### config.mk
export PLATFORM = asap7
export DESIGN_NAME = pulse_train_gen
export DESIGN_NICKNAME = d
export VERILOG_FILES = /design/src/rtl/pulse_train_gen.sv
export SDC_FILE = /design/constraint.sdc
export NUM_CORES = 1
export LEC_CHECK = 0
export BUFFER_PORTS_ARGS = -buffer_cell BUFx2_ASAP7_75t_R
export CAP_MARGIN = 20
export CORE_ASPECT_RATIO = 1.4
export CORE_MARGIN = 2
export CORE_UTILIZATION = 43
export CORNER = TC
export DETAILED_ROUTE_END_ITERATION = 10
export MAX_ROUTING_LAYER = M5
export PLACE_DENSITY = 0.64
export RECOVER_POWER = 100
export SLEW_MARGIN = 20
export SYNTH_ARGS = -nofsm -noshare
export SYNTH_HDL_FRONTEND = slang
export SYNTH_SLANG_ARGS = --single-unit
### constraint.sdc
# times in ps, capacitances in fF
create_clock -name clk -period 790 [get_ports clk]
set_clock_uncertainty 5 [all_clocks]
set_input_delay 0 -clock clk [delete_from_list [all_inputs] [get_ports clk]]
set_output_delay 0 -clock clk [all_outputs]
set_load 0.5 [all_outputs]
### src/rtl/pulse_train_gen.sv
// Pulse train generator: emits N toggles evenly spread over a window of PRESCALER+1 clk cycles.
// Latency: command accepted on a cmd_valid&&cmd_ready edge, window starts next cycle; pulse lags its toggle decision by one edge.
// Backpressure: cmd_ready only in IDLE or on the last window cycle; commands offered at other times are dropped.
// Optional feature: define PULSE_GEN_CONT_EN for continuous mode (windows repeat with the last command until reset).
module pulse_train_gen #(
    parameter int unsigned PRESCALER = 60000,
    parameter int unsigned CNT_W     = 7
) (
    input  logic             clk,
    input  logic             reset,
    input  logic [CNT_W-1:0] cmd_edges,
    input  logic             cmd_valid,
    output logic             cmd_ready,
    output logic             pulse,
    output logic             window_done,
    output logic             busy,
    output logic [CNT_W-1:0] edges_sent
);

    // Window counter spans 0..PRESCALER; accumulator must hold up to PRESCALER + 2^CNT_W.
    localparam int unsigned WIN_W = (PRESCALER < 1) ? 1 : $clog2(PRESCALER + 1);
    localparam int unsigned ACC_W = $clog2(PRESCALER + (2 ** CNT_W) + 1);

    localparam logic [WIN_W-1:0] WIN_LAST = WIN_W'(PRESCALER);
    localparam logic [ACC_W-1:0] WIN_LEN  = ACC_W'(PRESCALER + 1);

    typedef enum logic {
        IDLE = 1'b0,
        RUN  = 1'b1
    } state_t;

    state_t             state_q;
    state_t             state_d;
    logic [WIN_W-1:0]   win_cnt;
    logic [ACC_W-1:0]   acc;
    logic [ACC_W-1:0]   sum;
    logic [CNT_W-1:0]   n_eff;
    logic [CNT_W-1:0]   n_clamp;
    logic               win_end;
    logic               toggle;
    logic               accept;

    // Last cycle of the active window; also the only in-window cycle a new command can land.
    assign win_end     = (state_q == RUN) && (win_cnt == WIN_LAST);
    assign window_done = win_end;
    assign busy        = (state_q == RUN);

    // Bresenham-style spreading: toggle whenever the running sum wraps past the window length.
    assign sum    = acc + ACC_W'(n_eff);
    assign toggle = (state_q == RUN) && (sum >= WIN_LEN);

    // Clamp requested edge count to the number of cycles able to carry a toggle.
    always_comb begin
        n_clamp = cmd_edges;
        if (32'(cmd_edges) > PRESCALER) begin
            n_clamp = CNT_W'(PRESCALER);
        end
    end

    // Next-state and handshake decode.
    always_comb begin
        state_d   = state_q;
        cmd_ready = 1'b0;
        case (state_q)
            IDLE: begin
                cmd_ready = 1'b1;
                if (cmd_valid) begin
                    state_d = RUN;
                end
            end
            RUN: begin
                if (win_end) begin
                    cmd_ready = 1'b1;
`ifdef PULSE_GEN_CONT_EN
                    state_d = RUN;
`else
                    if (!cmd_valid) begin
                        state_d = IDLE;
                    end
`endif
                end
            end
            default: state_d = IDLE;
        endcase
        accept = cmd_valid && cmd_ready;
    end

    // State register.
    always_ff @(posedge clk) begin
        if (reset) begin
            state_q <= IDLE;
        end else begin
            state_q <= state_d;
        end
    end

    // Window datapath: accept loads a fresh window, otherwise advance counters while running.
    always_ff @(posedge clk) begin
        if (reset) begin
            pulse      <= 1'b0;
            edges_sent <= '0;
            acc        <= '0;
            win_cnt    <= '0;
            n_eff      <= '0;
        end else begin
            // Pulse level carries over between windows; the last toggle of a window lands on its final edge.
            if (toggle) begin
                pulse <= ~pulse;
            end
            if (accept) begin
                n_eff      <= n_clamp;
                win_cnt    <= '0;
                acc        <= '0;
                edges_sent <= '0;
`ifdef PULSE_GEN_CONT_EN
            end else if (win_end) begin
                // No new command: rerun the window with the previous edge count.
                win_cnt    <= '0;
                acc        <= '0;
                edges_sent <= '0;
`endif
            end else if (state_q == RUN) begin
                acc     <= toggle ? (sum - WIN_LEN) : sum;
                win_cnt <= win_end ? '0 : (win_cnt + WIN_W'(1));
                if (toggle) begin
                    edges_sent <= edges_sent + CNT_W'(1);
                end
            end
        end
    end

endmodule

==> impl_metrics.toml, run 1 <==
[placement]
io_buffers = 20
globalplace.congestion = 0.617
dp_hpwl_um = 612

[global_route]
grt_overflow_total = 0
first_global_vias = 3064
grt_usage_pct = 6.41
grt_max_degree = 35
grt_pass1_wl_um = 1380

[worst_setup_path]
critPathArrivalTime_ps = 607
cp_top_family = "simple AND/OR/NAND/NOR gates"
path_max_fanout = 15
slowest_delay_ps = 81
cp-end-kind = "register"
worstSetupPathType = "register to register"
crit_slowest_cell = "DFFHQNx1"
cp_data_required_time_ps = 834
cp-start-kind = "register"
r2r_slack_ps = 227
crit_buf_inv = 0
path_cells = "NOR2x1, FAx1, MAJx2, AO21x1, XNOR2x2, AO32x1, OA21x2, OR5x1, NAND2x1, AND5x2, AO21x2"

[cells_and_area]
diodes = 0
layout_common_cells = "48 x DFFHQNx1, 48 x BUFx2, 43 x NAND2x1, 34 x OR3x1, 29 x INVx1"
synthToLayoutAreaGrowth_pct = 10.4
fillers = 528
fin_nets = 410
drive_gt1_share_pct = 35.8

[floorplan]
start_util_pct = 44.6
core_um2 = 103
io_pins = 21
die_height_um = 16.2
die_w_um = 12.7
rows = 44
dieArea_um2 = 207

[clock_tree]
cts_buffers = 5
ctsResizeCount = 0
cts_max_path_buffers = 2
h-tree-depth = 2
cts_sinks = 48
clk_latency_ps = 60
cts_tree = "done"
clk_pin_slew_ps = 30
clock-root-buffer = "BUFx4"

[power_and_ir_drop]
cellPowerDensity_nw_per_um2 = 2840
power_uw = 144
power.leakage_uw = 0.0453
ir_drop_uv = 1050

[logic_synthesis]
ys_types = 45
synthCells = 363
syn_area_um2 = 46.1
synthArstFlopShare_pct = 0
avgSynthCellArea_um2 = 0.127
ys_ff_latch = 48
synthFlopType = "DFFHQNx1"
synth_nets = 374
ys_seq_area_share_pct = 30.4
ys_warn_count = 1

[timing]
slew_violations = 0
fin_tns_setup_ps = 0
setup_violations = 0
timing.final.crit_share_pct = 71.3
slew_headroom_pct = 49.4
fin_crit_ps = 563
hold_violations = 0
rsz0062_at_grt = "no"
holdWs_ps = 3.26
tightest_slew_ps = 162
fmax_mhz = 1780

[run]
maxCapViolCount = 0

[drt]
ant_nets = 0
drc = 0
wl_per_cell_um = 1.73
drt-total-wl_um = 846
drt-vias-per-instance = 6.64
dr.first_iter.drc_count = 49
vias = 3241
drt_pre_antenna_iters = 3

[status]
outcome = "complete, no violations"

[min_path]
hold_class = "primary input to register"
-- through the flow --
step	instance area (um2)	util [%]	instances	setup WS, ps
after floorplan	46.1	-	363	312
after global placement	48.2	46.7	453	262
after detailed placement	48.2	46.7	453	251
after CTS	51.0	49.3	488	252
after global routing	50.9	49.3	488	209
final	50.9	49.3	488	227
-- worst register-to-register path: cells and delay by family, from the launching register on --
kind | cells | stage delay (ps)
AOI/OAI and AO/OA | 4 | 113
xor gates and xnor gates | 1 | 46
adders and majority gates | 2 | 71
DFF | 1 | 81
and+or+nand+nor | 4 | 237
-- what timing repair did --
action | in CTS | in global routing
hold buffers | 27 | 0
setup buffers | 0 | 0
endpoints found under the setup margin | 0 | 0
endpoints found under the hold margin | 9 | 0
-- path summary, 6_finish.rpt --
check           startpoint  cells after the start            end
max               n_eff[0]                     11  edges_sent[4]
min                  reset                      6           busy
max reg2reg       n_eff[0]                     11  edges_sent[4]
min reg2reg  edges_sent[5]                      1  edges_sent[5]
-- registers in the layout (all words and copies together) (netlist names) --
signal	count
n_eff	7
acc	16
pulse	1
edges_sent	7
busy	1
win_cnt	16
-- report_power, final --
group | switching, uW | internal (uW) | total (uW)
logic | 13.2 | 13.1 | 26.3
clock network | 26.0 | 15.2 | 41.2
registers | 3.23 | 73.7 | 77.0
total | 42.4 | 102 | 144
-- per-layer routing --
metal | GRT usage (%) | share of wire [%] | wire (um)
M7 | - | 0 | 0
M6 | - | 0 | 0
M5 | 0.927 | 1.7 | 14
M4 | 1.18 | 4.7 | 40
M3 | 11.3 | 55 | 466
M2 | 10.1 | 38 | 324
-- logic make-up after synthesis --
family	after synthesis	share of synthesized area, %
and+or+nand+nor	163	33.1
DFF	48	30.4
xor gates and xnor gates	23	8.10
adders and majority gates	3	1.01
buffers and inverters	48	7.06
AOI/OAI and AO/OA	78	20.3
-- final cells by class --
| class | count | area, um2 | share of cell area, % |
|---|---|---|---|
| sequential | 48 | 14.0 | 27.5 |
| inverter | 29 | 1.27 | 2.49 |
| tap | 88 | 2.57 | 5.04 |
| multi-input combinational | 267 | 28.7 | 56.5 |
| timing repair buffer | 48 | 3.50 | 6.88 |
| clock buffer | 6 | 0.627 | 1.23 |
| clock inverter | 2 | 0.175 | 0.344 |
-- synth_stat cells (12+ instances only) --
library cell / n / area share, %
INVx1: 29 / 2.8
AND3x1: 22 / 4.2
OR3x1: 34 / 6.5
DFFHQNx1: 48 / 30
BUFx2: 12 / 1.9
OR2x2: 13 / 2.5
NAND2x1: 42 / 8.0
AND2x2: 18 / 3.4
XNOR2x2: 13 / 4.5
OA211x2: 15 / 3.8
AO21x1: 18 / 3.4
AOI21x1: 13 / 3.3
Note: power is estimated with default switching activity, not from simulation.
==> run 2: changes to the inputs <==
--- a/config.mk
+++ b/config.mk
@@ -5,6 +5,7 @@
 export SDC_FILE = /design/constraint.sdc
 export NUM_CORES = 1
 export LEC_CHECK = 0
+export ABC_AREA = 1
 export BUFFER_PORTS_ARGS = -buffer_cell BUFx2_ASAP7_75t_R
 export CAP_MARGIN = 20
 export CORE_ASPECT_RATIO = 1.4
==> constraint.sdc (replaced) <==
# times in ps, capacitances in fF
create_clock -name clk -period 520 [get_ports clk]
set_clock_uncertainty 5 [all_clocks]
set_input_delay 0 -clock clk [delete_from_list [all_inputs] [get_ports clk]]
set_output_delay 0 -clock clk [all_outputs]
set_load 0.5 [all_outputs]
==> run 2 against run 1 <==
  * Core utilization is 0.98 points higher
  * Critical endpoint is now edges_sent[5]
  * Design area is 19% higher
  * Clock power is 100% higher
  * Maximum frequency is 16% higher
  * Worst hold slack better by 5.7 ps
  * Critical path depth is 5 higher
  * Die area is 11% higher
  * Sequential power is 55% higher
  * Total power is 79% higher
  * Wire length is 15% higher
==> impl_metrics.toml, run 2 <==
[power_and_ir_drop]
internal_power_uw = 182
combPwrFrac_pct = 21.8
power_frac_clock_pct = 32.3
ir_drop_uv = 2520
power_uw = 259
cellPowerDensity_nw_per_um2 = 4280
power.switching_uw = 76.7
p_seq_share_pct = 45.9
swShare_pct = 29.6
power.leakage_uw = 0.0516

[worst_setup_path]
path_cells = "NOR2x2, FAx1, INVx1, NOR2x1, OAI21x1, AOI21x1, NAND2x1, NAND2x2, OAI21x1, NAND3x1, OAI21x1, NAND2x1, BUFx2, INVx11, NAND2x2, AOI21x1"
cp_data_required_time_ps = 560
crit_buf_inv = 3
critPathArrivalTime_ps = 524
cp-end-kind = "register"
worstSetupPathType = "register to register"
path_max_fanout = 6
cpMostUsedCell = "OAI21x1"
crit_slowest_cell = "DFFHQNx1"
cp-start-kind = "register"
slowest_delay_ps = 66
cp_top_family = "simple AND/OR/NAND/NOR gates"

[global_route]
grt_usage_pct = 6.76
grt_max_degree = 23
first_global_vias = 3629
grt_pass1_wl_um = 1610
grt_overflow_total = 0

[clock_tree]
h-tree-depth = 2
clk_latency_ps = 60
cts_buffers = 5
cts_tree = "done"
clk_pin_slew_ps = 30
cts_max_path_buffers = 2
cts_sinks = 48
clock-root-buffer = "BUFx4"

[placement]
dp_hpwl_um = 777
io_buffers = 20
placed_area_um2 = 57.2
globalplace.congestion = 0.622

[cells_and_area]
layout_commonest_cell = "NAND2x1"
diodes = 0
multi_input_area_um2 = 34.7
fin_nets = 521
top_regs = "acc: 16 flops, win_cnt: 16 flops"
fillers = 635
drive_gt1_share_pct = 27.0
layout_common_cells = "74 x NAND2x1, 70 x INVx1, 54 x BUFx2, 48 x DFFHQNx1, 41 x NOR2x1"
finalInstanceArea_um2 = 60.5
ff_latch_area_um2 = 14.0
synthToLayoutAreaGrowth_pct = 14.0

[logic_synthesis]
ys_types = 35
synth.cells.most_frequent = "73 x NAND2x1, 70 x INVx1, 48 x DFFHQNx1"
synth_nets = 464
synthCells = 453
synthTopCellsByArea = "DFFHQNx1 26%, NAND2x1 12%, AOI21x1 8.8%, NOR2x1 6.8%, XOR2x2 6.7%"
ys_warn_count = 1
avgSynthCellArea_um2 = 0.117
ys_ff_latch = 48
synth_top_area_cell = "DFFHQNx1"
synthFlopType = "DFFHQNx1"
yosysTopAreaCellShare_pct = 26.4
ys_seq_area_share_pct = 26.4
synth_most_common_cell = "NAND2x1"
syn_area_um2 = 53.0
synthArstFlopShare_pct = 0

[timing]
rsz0062_at_grt = "no"
tightest_slew_ps = 137
slew_violations = 0
fmax_mhz = 2060
timing.final.crit_share_pct = 93.2
hold_violations = 0
fin_tns_setup_ps = 0
holdWs_ps = 8.96
setup_violations = 0
slew_headroom_pct = 57.1
fin_crit_ps = 485

[drt]
highest_layer = "M5"
wl_per_cell_um = 1.60
wl_m4_um = 45
ant_nets = 0
drt_pre_antenna_iters = 2
drt-total-wl_um = 969
vias = 3705
dr.first_iter.drc_count = 46
drt-m2-wl_um = 335
wl_m3_um = 563
drc = 0
drt-vias-per-instance = 6.10

[floorplan]
die_height_um = 17.1
rows = 48
start_util_pct = 44.1
io_pins = 21
die_w_um = 13.4
dieArea_um2 = 229
core_um2 = 120

[status]
outcome = "complete, no violations"

[run]
maxCapViolCount = 0

[min_path]
hold_class = "primary input to register"
run 2: cell count changes after synthesis, sizes merged, moves of 17 or more:
| cell | change |
|---|---|
| INV | +43 |
| NAND2 | +41 |
| NOR2 | +37 |
| AOI21 | +27 |
| OR3 | -27 |
| XOR2 | +17 |
run 2: final timing paths:
path / start / end / slack, ps / cells after the start
max: n_eff[0] / edges_sent[5] / 35 / 16
min reg2reg: win_cnt[13] / win_cnt[13] / 64 / 2
max reg2reg: n_eff[0] / edges_sent[5] / 35 / 16
min: reset / pulse / 9 / 6
run 2: power by group through the flow:
stage	registers (uW)	logic, uW	clock network (uW)
floorplan	123	45.8	0
global placement	123	52.6	0
detailed placement	124	52.7	0
CTS	119	56.7	85.1
global route	119	59.1	88.5
finish	119	56.5	83.6
run 2: metrics by stage:
step / std cells / setup slack, ps / utilization (%)
3_5_place_dp: 569 / 40.5 / 47.5
6_report: 607 / 35.4 / 50.2
3_3_place_gp: 569 / 51.0 / 47.5
5_1_grt: 607 / 11.3 / 50.2
2_1_floorplan: 453 / 53.7 / -
4_1_cts: 605 / 23.4 / 50.2
run 2: per-layer routing:
layer  vias to the layer above  global-route usage, %
M2                        2005                   9.46
M3                         116                   12.5
M1                        1561                      -
M4                          23                   1.24
M5                           0                   1.49
M7                           -                      -
M6                           0                      -
run 2: kinds of logic after synthesis:
group                      count (synthesis)  share of synthesized area, %
and+or+nand+nor                          187                          34.5
AOI/OAI and AO/OA                        106                          21.7
buffers and inverters                     82                          8.11
DFF                                       48                          26.4
xor gates and xnor gates                  29                          8.85
adders and majority gates                  1                         0.385
run 2: timing repair:
item,in CTS,in global routing
hold endpoints to repair,9,0
setup endpoints to repair,0,1
hold buffers,28,0
setup buffers,0,2
gates resized for setup,0,0
run 2: area by class of cell:
class | count | area share, %
multi-input cells | 323 | 57.3
flip-flops and latches | 48 | 23.1
repair buffers | 60 | 7.38
inverters | 72 | 5.47
well taps | 96 | 4.63
clock buffers | 7 | 1.90
clock inverters | 1 | 0.121
run 2: worst reg2reg max path: stages, from the launching register on:
cell	delay [ps]
DFFHQNx1	66
NOR2x2	20
FAx1	60
INVx1	20
NOR2x1	21
OAI21x1	16
AOI21x1	21
NAND2x1	28
NAND2x2	17
OAI21x1	26
NAND3x1	20
OAI21x1	33
NAND2x1	27
BUFx2	45
INVx11	18
NAND2x2	12
AOI21x1	12
==> run 3: changes to the inputs <==
--- a/config.mk
+++ b/config.mk
@@ -8,7 +8,7 @@
 export ABC_AREA = 1
 export BUFFER_PORTS_ARGS = -buffer_cell BUFx2_ASAP7_75t_R
 export CAP_MARGIN = 20
-export CORE_ASPECT_RATIO = 1.4
+export CORE_ASPECT_RATIO = 0.8
 export CORE_MARGIN = 2
 export CORE_UTILIZATION = 43
 export CORNER = TC
==> run 3 against run 2 <==
  * Critical path depth stayed put
  * Final cell count is 4.9% lower
  * Sequential share of layout area is 0.65 points higher
  * First-iteration DRC count grew to 2.5 times the previous value
  * Global-route usage hardly changed
  * Via count is 1.1% lower
  * Total power is 7.4% lower
  * Clock power is 21% lower
  * Core utilization is 1.1 points lower
  * Critical endpoint is now acc[9]
  * Highest routed layer unchanged
==> impl_metrics.toml, run 3 (synthesis gave the netlist of run 2 again) <==
[status]
outcome = "complete, no violations"

[cells_and_area]
fillers = 629
diodes = 0
drive_gt1_share_pct = 25.5
top_regs = "acc: 16 flops, win_cnt: 16 flops"
fin_nets = 515
layout_commonest_cell = "NAND2x1"
synthToLayoutAreaGrowth_pct = 10.9
finalInstanceArea_um2 = 58.8
layout_common_cells = "77 x NAND2x1, 70 x INVx1, 52 x BUFx2, 48 x DFFHQNx1, 41 x NOR2x1"

[power_and_ir_drop]
swShare_pct = 31.5
power.switching_uw = 75.6
ir_drop_uv = 1600
power_frac_clock_pct = 27.4
internal_power_uw = 164
power.leakage_uw = 0.0503
cellPowerDensity_nw_per_um2 = 4080
p_seq_share_pct = 49.6
combPwrFrac_pct = 22.9

[clock_tree]
cts_sinks = 48
clock-root-buffer = "BUFx4"
clk_pin_slew_ps = 29
clk_latency_ps = 59
cts_buffers = 5
cts_tree = "done"
h-tree-depth = 2
ctsResizeCount = 0
cts_max_path_buffers = 2

[worst_setup_path]
rr_startpoint = "n_eff[1]"
cp-end-kind = "register"
r2r-end = "acc[9]"
slowest_delay_ps = 76
rr_worst_depth = 16
crit_slowest_cell = "DFFHQNx1"
cp_data_required_time_ps = 562
critPathArrivalTime_ps = 515
worstSetupPathType = "register to register"
path_cells = "INVx1, FAx1, INVx1, NOR2x1, OAI21x1, AOI21x1, NAND2x1, NAND2x2, OAI21x1, NAND3x1, OAI21x1, BUFx3, NAND2x1, INVx1, NAND2x1, AOI21x1"
path_max_fanout = 10
cp-start-kind = "register"
r2r_slack_ps = 47

[drt]
dr.first_iter.drc_count = 115
drt-total-wl_um = 939
drt-vias-per-instance = 6.35
drt_pre_antenna_iters = 2
ant_nets = 0
drc = 0
vias = 3666
wl_per_cell_um = 1.63

[global_route]
grt_usage_pct = 6.75
grt_pass1_wl_um = 1590
grt_overflow_total = 0
grt_max_degree = 24
first_global_vias = 3524

[min_path]
whs_path_depth = 6
hold_end = "pulse"
worstHoldStart = "reset"
hold_class = "primary input to register"

[floorplan]
die_height_um = 13.9
io_pins = 21
start_util_pct = 44.3
rows = 36
dieArea_um2 = 229
die_w_um = 16.4
core_um2 = 120

[timing]
tightest_slew_ps = 136
hold_violations = 0
rsz0062_at_grt = "no"
setup_violations = 0
fmax_mhz = 2120
slew_violations = 0
timing.final.crit_share_pct = 90.9
fin_tns_setup_ps = 0
slew_headroom_pct = 57.6
final.setup.worst_slack_ps = 47.5
fin_crit_ps = 473

[placement]
globalplace.congestion = 0.594
placed_area_um2 = 56.0
io_buffers = 20
dp_hpwl_um = 730
dp_worst_setup_slack_ps = 39.4

[run]
maxCapViolCount = 0
-- run 3: repair_timing --
action,4_1_cts,5_1_grt
endpoints found under the setup margin,0,1
hold buffers,28,0
hold endpoints to repair,9,0
setup buffers,0,1
-- run 3: final cells by class --
class | instances | area [um2] | share of cell area (%)
multi-input combinational | 323 | 34.5 | 58.7
sequential | 48 | 14.0 | 23.8
timing repair buffer | 54 | 4.04 | 6.87
inverter | 72 | 3.31 | 5.63
tap | 72 | 2.10 | 3.57
clock buffer | 7 | 0.787 | 1.34
clock inverter | 1 | 0.0729 | 0.124
-- run 3: worst max-delay path by stage --
stage,from,to,slack [ps]
finish,n_eff[1],acc[9],47
floorplan,n_eff[1],edges_sent[1],54
CTS,n_eff[1],pulse,25
global placement,n_eff[1],edges_sent[0],47
detailed placement,n_eff[1],edges_sent[0],39
global route,n_eff[1],acc[9],22
-- run 3: per-stage QoR --
stage	util, %	instances	total power [uW]	hold WS [ps]
final	49.1	577	240	7.65
after CTS	49.2	576	241	6.47
after global placement	46.8	540	175	10.9
after global routing	49.1	577	247	9.22
after detailed placement	46.8	540	175	11.6
after floorplan	-	453	169	-7.79
-- run 3: routing by layer --
| metal | wire (um) | GRT usage (%) | up-vias |
|---|---|---|---|
| M1 | - | - | 1548 |
| M2 | 418 | 12.5 | 1971 |
| M3 | 448 | 10.2 | 120 |
| M4 | 50 | 1.30 | 27 |
| M5 | 21 | 1.10 | 0 |
| M6 | 0 | - | 0 |
| M7 | 0 | - | - |
-- run 3: worst max-delay path, delay by kind of cell (launching register included) --
kind            cells  cell delay (ps)
compound gates      5              109
fa+ha+maj           1               51
buf+inv             4              102
flops               1               76
simple gates        6              116
-- run 3: power groups by stage --
stage / Combinational (uW) / Sequential [uW] / Clock (uW)
floorplan: 45.8 / 123 / 0
global placement: 51.3 / 124 / 0
detailed placement: 51.3 / 124 / 0
CTS: 55.2 / 119 / 66.6
global route: 57.8 / 119 / 69.9
finish: 55.0 / 119 / 65.8
